$ cat src/rtl/pga_gain_sched.sv
// PGA gain-code write scheduler: arbitrates host and AGC requests, clamps codes,
// and drives a level-based set/ready handshake with hold-off pacing and timeout.
module pga_gain_sched #(
    parameter int CODE_W      = 8,
    parameter int MIN_CODE    = 0,
    parameter int MAX_CODE    = 255,
    parameter int HOLDOFF_CYC = 1024,
    parameter int TIMEOUT_CYC = 4096,
    parameter int RESET_CODE  = 0
) (
    input  logic              clk,
    input  logic              rst_n,
    input  logic              host_req_i,
    input  logic [CODE_W-1:0] host_code_i,
    output logic              host_ack_o,
    input  logic              agc_req_i,
    input  logic [CODE_W-1:0] agc_code_i,
    output logic              agc_ack_o,
    input  logic              agc_lock_i,
    input  logic              pga_ready_i,
    output logic              pga_set_o,
    output logic [CODE_W-1:0] pga_code_o,
    output logic [CODE_W-1:0] cur_code_o,
    output logic              busy_o,
    output logic              err_o
);
    localparam int CNT_MAX  = (HOLDOFF_CYC > TIMEOUT_CYC) ? HOLDOFF_CYC : TIMEOUT_CYC;
    localparam int CNT_W    = $clog2(CNT_MAX) + 1;
    localparam int CODE_TOP = (1 << CODE_W) - 1;

    localparam logic [CODE_W-1:0] MIN_C     = CODE_W'(MIN_CODE);
    localparam logic [CODE_W-1:0] MAX_C     = CODE_W'(MAX_CODE);
    localparam logic [CODE_W-1:0] RST_C     = CODE_W'(RESET_CODE);
    localparam logic [CNT_W-1:0]  HOLD_LAST = CNT_W'(HOLDOFF_CYC - 1);
    localparam logic [CNT_W-1:0]  TMO_LAST  = CNT_W'(TIMEOUT_CYC - 1);

    typedef enum logic [2:0] {
        S_INIT,
        S_IDLE,
        S_ISSUE,
        S_WAIT_DONE,
        S_HOLDOFF
    } state_t;

    state_t            state_reg;
    logic [CNT_W-1:0]  cnt_reg;
    logic              rdy_seen_reg;
    logic              pga_set_reg;
    logic              busy_reg;
    logic              err_reg;
    logic [CODE_W-1:0] pga_code_reg;
    logic [CODE_W-1:0] cur_code_reg;

    // Index 0 is the host port, index 1 the AGC port.
    logic [CODE_W-1:0] req_code   [2];
    logic [CODE_W-1:0] clamp_code [2];

    assign req_code[0] = host_code_i;
    assign req_code[1] = agc_code_i;

    generate
        for (genvar gi = 0; gi < 2; gi++) begin : g_clamp
            logic below;
            logic above;
            if (MIN_CODE > 0) begin : g_lo
                assign below = req_code[gi] < MIN_C;
            end else begin : g_lo_none
                assign below = 1'b0;
            end
            if (MAX_CODE < CODE_TOP) begin : g_hi
                assign above = req_code[gi] > MAX_C;
            end else begin : g_hi_none
                assign above = 1'b0;
            end
            assign clamp_code[gi] = below ? MIN_C : (above ? MAX_C : req_code[gi]);
        end
    endgenerate

    logic              host_win;
    logic              agc_win;
    logic              win_write;
    logic [CODE_W-1:0] win_code;

    // Acks are combinational so the requester sees them in the cycle it is served.
    always_comb begin
        host_win  = (state_reg == S_IDLE) && host_req_i;
        agc_win   = (state_reg == S_IDLE) && agc_req_i && !host_req_i;
        win_code  = host_req_i ? clamp_code[0] : clamp_code[1];
        win_write = (host_win || (agc_win && !agc_lock_i)) && (win_code != cur_code_reg);
    end

    always_ff @(posedge clk or negedge rst_n) begin
        if (!rst_n) begin
            state_reg    <= S_INIT;
            cnt_reg      <= '0;
            rdy_seen_reg <= 1'b0;
            pga_set_reg  <= 1'b0;
            busy_reg     <= 1'b0;
            err_reg      <= 1'b0;
            pga_code_reg <= RST_C;
            cur_code_reg <= RST_C;
        end else begin
            case (state_reg)
                S_INIT: begin
                    state_reg    <= S_ISSUE;
                    pga_set_reg  <= 1'b1;
                    pga_code_reg <= RST_C;
                    busy_reg     <= 1'b1;
                    cnt_reg      <= '0;
                    rdy_seen_reg <= pga_ready_i;
                end
                S_IDLE: begin
                    if (win_write) begin
                        state_reg    <= S_ISSUE;
                        pga_set_reg  <= 1'b1;
                        pga_code_reg <= win_code;
                        busy_reg     <= 1'b1;
                        cnt_reg      <= '0;
                        rdy_seen_reg <= pga_ready_i;
                    end
                end
                S_ISSUE: begin
                    // A falling ready only counts once ready has been seen high,
                    // so a still-busy interface is not mistaken for an accept.
                    if (rdy_seen_reg && !pga_ready_i) begin
                        state_reg   <= S_WAIT_DONE;
                        pga_set_reg <= 1'b0;
                        cnt_reg     <= '0;
                    end else if (cnt_reg == TMO_LAST) begin
                        state_reg   <= S_HOLDOFF;
                        pga_set_reg <= 1'b0;
                        err_reg     <= 1'b1;
                        cnt_reg     <= '0;
                    end else begin
                        cnt_reg <= cnt_reg + CNT_W'(1);
                        if (pga_ready_i) begin
                            rdy_seen_reg <= 1'b1;
                        end
                    end
                end
                S_WAIT_DONE: begin
                    if (pga_ready_i) begin
                        state_reg    <= S_HOLDOFF;
                        cur_code_reg <= pga_code_reg;
                        cnt_reg      <= '0;
                    end else if (cnt_reg == TMO_LAST) begin
                        state_reg <= S_HOLDOFF;
                        err_reg   <= 1'b1;
                        cnt_reg   <= '0;
                    end else begin
                        cnt_reg <= cnt_reg + CNT_W'(1);
                    end
                end
                S_HOLDOFF: begin
                    if (cnt_reg == HOLD_LAST) begin
                        state_reg <= S_IDLE;
                        busy_reg  <= 1'b0;
                    end else begin
                        cnt_reg <= cnt_reg + CNT_W'(1);
                    end
                end
                default: begin
                    state_reg   <= S_INIT;
                    pga_set_reg <= 1'b0;
                end
            endcase
        end
    end

    assign host_ack_o = host_win;
    assign agc_ack_o  = agc_win;
    assign pga_set_o  = pga_set_reg;
    assign pga_code_o = pga_code_reg;
    assign cur_code_o = cur_code_reg;
    assign busy_o     = busy_reg;
    assign err_o      = err_reg;

endmodule

$ cat config.mk
export PLATFORM = ihp-sg13g2
export DESIGN_NAME = pga_gain_sched
export DESIGN_NICKNAME = d
export VERILOG_FILES = /design/src/rtl/pga_gain_sched.sv
export SDC_FILE = /design/constraint.sdc
export NUM_CORES = 1
export LEC_CHECK = 0
export ABC_CLOCK_PERIOD_IN_PS = 2000
export BUFFER_PORTS_ARGS = -buffer_cell sg13g2_buf_2
export CORE_MARGIN = 17
export CORE_UTILIZATION = 61
export DETAILED_ROUTE_END_ITERATION = 8
export GPL_TIMING_DRIVEN = 1
export PLACE_DENSITY = 0.87
export RECOVER_POWER = 25
export SKIP_LAST_GASP = 1
export SLEW_MARGIN = 20
export SYNTH_ARGS = -nofsm -noshare
export SYNTH_HDL_FRONTEND = slang
export SYNTH_SLANG_ARGS = --single-unit
$ cat constraint.sdc
create_clock -name clk -period 2 [get_ports clk]
set_clock_uncertainty 0.05 [all_clocks]
set_input_delay 0.3 -clock clk [delete_from_list [all_inputs] [get_ports clk]]
set_output_delay 0.3 -clock clk [all_outputs]
set_load 0.03 [all_outputs]
Word-level counts from Yosys, hierarchy flattened
Cells that the tools add are included.
- add/subtract/negate cells: 1
- reduce and logical (&&, ||, !) cells: 25
- bitwise logic cells: 1
- eq/ne operators: 15
- multiplexer cells: 30
- operator list (kind ; count):
    2-to-1 mux 13 bit ; 5
    one-hot mux 13 bit (5 select lines) ; 1
    2-to-1 mux 8 bit ; 2
    one-hot mux 8 bit (2 select lines) ; 1
    2-to-1 mux 3 bit ; 5
    one-hot mux 3 bit (5 select lines) ; 1
    != test 2 bit (second input constant) ; 7
    adder 13 x 1 -> 13 bit (second input constant) ; 1
    equality test 13 x 10 -> 1 bit (second input constant) ; 1
    equality test 13 x 12 -> 1 bit (second input constant) ; 1
    AND reduction 3 bit ; 4
    2-to-1 mux 1 bit ; 11
    != test 8 bit ; 1
    equality test 3 x 2 -> 1 bit (second input constant) ; 2
    logical AND 1 bit ; 6
    one-hot mux 1 bit (3 select lines) ; 2
    AND reduction 2 bit ; 3
    nonzero test 3 bit ; 2
    AND reduction 5 bit ; 1
    nonzero test 5 bit ; 1
    one-hot mux 1 bit (4 select lines) ; 1
    nonzero test 2 bit ; 2
    equality test 3 x 1 -> 1 bit (second input constant) ; 1
    equality test 3 bit (second input constant) ; 1
    7 further kinds ; 9
- input bits: 22
- logic and storage cells: 80
- output and inout port bits: 21
- flip-flop bits (word level): 36

Depth between registers and ports, before layout
- depth after elaboration: 8
- gate-level depth with buffers: 9
- depth with buffers taken out: 6

Worst setup path before layout
OpenSTA, ideal clock, no wires.
- path type: input to register
- start: in host_req_i
- end: reg cnt_reg[11]
- stages: 9
- setup slack: 0.513 ns
- data arrival time: 1.320 ns
- data required time: 1.833 ns
- setup time: 0.117 ns
- buffers on the path: 3
- cells stage by stage: buf_8 -> mux2_1 -> xor2_1 -> nor4_2 -> a21o_1 -> buf_8 -> a21o_2 -> buf_8 -> a21o_1
- longest elaborated chain between the ends: 7
- elaborated cells between the ends (all ways): 10
- classes of those cells: 2 x eq/ne; 1 x mux; 7 x reduce/logical
- ends and longest elaborated chain (what ; RTL line ; text):
    start, declared ; 13 ; input logic host_req_i,
    branches (longest 4 deep; another with 2-to-1 mux 8 bit) ; n/a ;
    logical AND 1 bit * ; 89 ; win_write = (host_win || (agc_win && !agc_lock_i)) && (win_code != cur_code_reg);
    != test 2 bit (no line) * ; n/a ;
    AND reduction 3 bit (no line) * ; n/a ;
    end signal, assigned ; 135 ; cnt_reg <= cnt_reg + CNT_W'(1);
    end signal, assigned ; 151 ; cnt_reg <= cnt_reg + CNT_W'(1);
    end signal, assigned ; 159 ; cnt_reg <= cnt_reg + CNT_W'(1);
    end, declared ; 46 ; logic [CNT_W-1:0] cnt_reg;
Mark *: on every way between the ends.
A chain may end at the register's enable or synchronous reset.

Worst setup path after layout
- start: reg state_reg[2]
- end: out agc_ack_o
- longest elaborated chain between the ends: 3
- ends and longest elaborated chain (what ; RTL line ; text):
    start, declared ; 45 ; state_t state_reg;
    start signal, assigned ; 94 ; state_reg <= S_INIT;
    start signal, assigned ; 105 ; state_reg <= S_ISSUE;
    start signal, assigned ; 114 ; state_reg <= S_ISSUE;
    equality test 3 x 1 -> 1 bit ; 87 ; agc_win = (state_reg == S_IDLE) && agc_req_i && !host_req_i;
    logical AND 1 bit (2 in series) ; 87 ;
    end, declared ; 18 ; output logic agc_ack_o,
Every way passes these cells.

==> run metrics <==
Final GP Congestion=0.525; clock buffer count from CTS=9; CP Data Arrival Time=1.34 ns; Rows=20; Critical Path RT=1.65 ns; CP startpoint kind=flip-flop; ratio of cells with drive above 1 in the final layout=20.2%; Die Span X=114 um; Post-CTS Setup Bufs=0; Compound-Gate Fraction of Synth Area=between 10% and 20%; global route overflow=0; residual DRC count=0; Vias/cell=~6.5; Final nets=around 320; r2r setup slk=roughly 0.36 ns; top sig layer=Metal4; mean area per synthesized cell=16.6 sq um; DP HPWL=5850 um; Crit path max-delay family=simple AND/OR/NAND/NOR gates; Slew Viols, Final=0; Hold Path Stages=1; Hold Vio Cnt, Final=0; IO Pins=43; CP bufs+invs=2; XOR/XNOR share of the synthesized area=3.32%; routed wl Metal3=between 3000 and 4000 um; Post-synth top cells=dfrbpq_1, nand3_1, nand2_1, o21ai_1, mux2_1; synthesized netlist net count=between 200 and 300; Max FO, Critical Path=7; outcome=finished, final reports clean; antenna violations before repair=0; Period minus WS final=about 1.7 ns; mux cell area share after synthesis=under 10%; share of Yosys cell area claimed by the top area cell type=44.8%; RR Startpoint=cnt_reg[1]$_DFFE_PN0P_; via count=1924; count leader, synth=dfrbpq_1; Crit Path Class=flip-flop to output port; chip height=114 um; power per cell area=594 mW/mm^2; crit path capture type=output port; reg2reg end=cnt_reg[4]$_DFFE_PN0P_; sequential area share after synthesis=44.8%; max-fanout violation count=0; # setup viols final=0; post-synth top area cell=dfrbpq_1; max cap viols=0; GRT Total Usage=between 8 and 9%; clock tree sinks=36; Tot Pwr=0.00261 W; Worst Reg-to-Reg Cells=6; root buf cell=buf_4; f_max=0.592 GHz; vias in the first global route=1963; n_diodes=0; Slowest cell on crit path=nor2_1; IO Port Bufs=42; synth warn=1; Area Growth Syn to Fin=11.8%; Netlist cell types=31; Worst-path clk slew=0.04 ns; cell depth of the worst setup path=5; WL Metal2=4160 um; cts hold-fix bufs=0; Simple-Gate Fraction of Synth Area=25.6%; CP startpoint=state_reg[2]$_DFFE_PN0P_; setup_tns=0 ns; Tcrit/Tclk final=84.5%; CTS HTree Levels=3; Largest register FFs=13; initial drt markers=143; worst min path class=flip-flop to flip-flop; Post-Synthesis Cells=237; Routed WL=approximately 7500 um; Metal4 Routed Length=~270 um; Tightest Pin Transition=0.511 ns; crit path cell chain=buf_1, or2_1, nor2_1, and3_1, buf_2; peak supply drop=roughly 9.8 mV; DRT Pass-1 Iters=4; largest net degree at the start of global routing=9; CTS max path bufs=2; Core Area=0.00602 sq mm; DIE AREA=0.0131 sq mm; Tapcell Cnt=0; Initial Util=65.4%; synthesized area=0.00394 sq mm; flops & latches, synth=36; CP max stage delay=0.25 ns; largest family of logic cells by synthesized area=simple AND/OR/NAND/NOR gates; Clk Latency, worst-skew pair=0.22 ns; Max transition margin=79.6%; worst setup path end=agc_ack_o; Filler cells=roughly 290; CTS tree=done; post-CTS resize count=0; DR WL/cell=25.2 um; Synth area leaders=dfrbpq_1, mux2_1, nand3_1, o21ai_1, nand2_1; RSZ-0062 raised after global routing=false; Leak Pwr=125 nW; top_reg_cell synth=dfrbpq_1; ANT nets after route=0; first-pass GRT wire length=around 12000 um
==> worst min path at each step <==
stage	startpoint	end	slack, ns
after floorplan	cnt_reg[12]$_DFFE_PN0P_	cnt_reg[12]$_DFFE_PN0P_	0.24
after global placement	err_o$_DFFE_PN0P_	err_o$_DFFE_PN0P_	0.22
after detailed placement	err_o$_DFFE_PN0P_	err_o$_DFFE_PN0P_	0.23
after CTS	rst_n	pga_code_o[2]$_DFFE_PN0P_	0.22
after global routing	err_o$_DFFE_PN0P_	err_o$_DFFE_PN0P_	0.25
final	err_o$_DFFE_PN0P_	err_o$_DFFE_PN0P_	0.23
==> logic make-up after synthesis <==
kind of cell / count (synthesis)
simple gates: 108
xor+xnor: 9
mux: 16
flops: 36
compound gates: 45
buf+inv: 23
==> stage by stage <==
step / setup slack, ns / cells / utilization (%) / hold slack [ns] / area, sq um
after floorplan: 0.513 / 237 / - / 0.242 / 3940
after global placement: 0.317 / 284 / 70.5 / 0.222 / 4250
after detailed placement: 0.241 / 284 / 70.5 / 0.227 / 4250
after CTS: 0.331 / 297 / 73.1 / 0.222 / 4400
after global routing: 0.223 / 297 / 73.0 / 0.248 / 4400
final: 0.310 / 297 / 73.0 / 0.234 / 4400
==> layout make-up <==
type / count / area [sq um] / share of cell area, %
multi-input cells: 178 / 1920 / 43.6
clock inverters: 4 / 21.8 / 0.495
inverters: 10 / 54.4 / 1.24
flip-flops and latches: 36 / 1760 / 40.1
clock buffers: 9 / 131 / 2.97
repair buffers: 60 / 510 / 11.6
==> per-layer routing <==
metal   track usage (%)  up-vias
Metal1                -      991
Metal3             12.2       61
Metal5                0        -
Metal4                0        0
Metal2             23.1      872
==> placed cells by master (no fill, tap or decap), types with 2 or more instances in the layout <==
| cell type | netlist | final |
|---|---|---|
| nand4_1 | 12 | 12 |
| dfrbpq_1 | 36 | 36 |
| nor3_1 | 4 | 4 |
| buf_4 | 1 | 9 |
| nand3b_1 | 2 | 2 |
| nand2_1 | 20 | 20 |
| mux2_1 | 16 | 16 |
| buf_1 | 6 | 19 |
| nor4_2 | 3 | 3 |
| a21o_1 | 11 | 11 |
| or2_1 | 6 | 6 |
| o21ai_1 | 19 | 19 |
| inv_1 | 10 | 14 |
| nor2_1 | 15 | 15 |
| a221oi_1 | 5 | 5 |
| nand2b_1 | 5 | 5 |
| buf_2 | 0 | 41 |
| and2_1 | 4 | 4 |
| a21oi_1 | 5 | 5 |
| a22oi_1 | 3 | 3 |
| or3_2 | 2 | 2 |
| xor2_1 | 8 | 8 |
| nor2b_1 | 2 | 2 |
| nand3_1 | 29 | 29 |
==> where the power goes <==
part	internal, W	total [W]	switching (W)
sequential	0.00126	0.00141	0.000143
clock	0.000171	0.000341	0.000170
combinational	0.000331	0.000866	0.000535
Power figures use the tool's default switching activity.
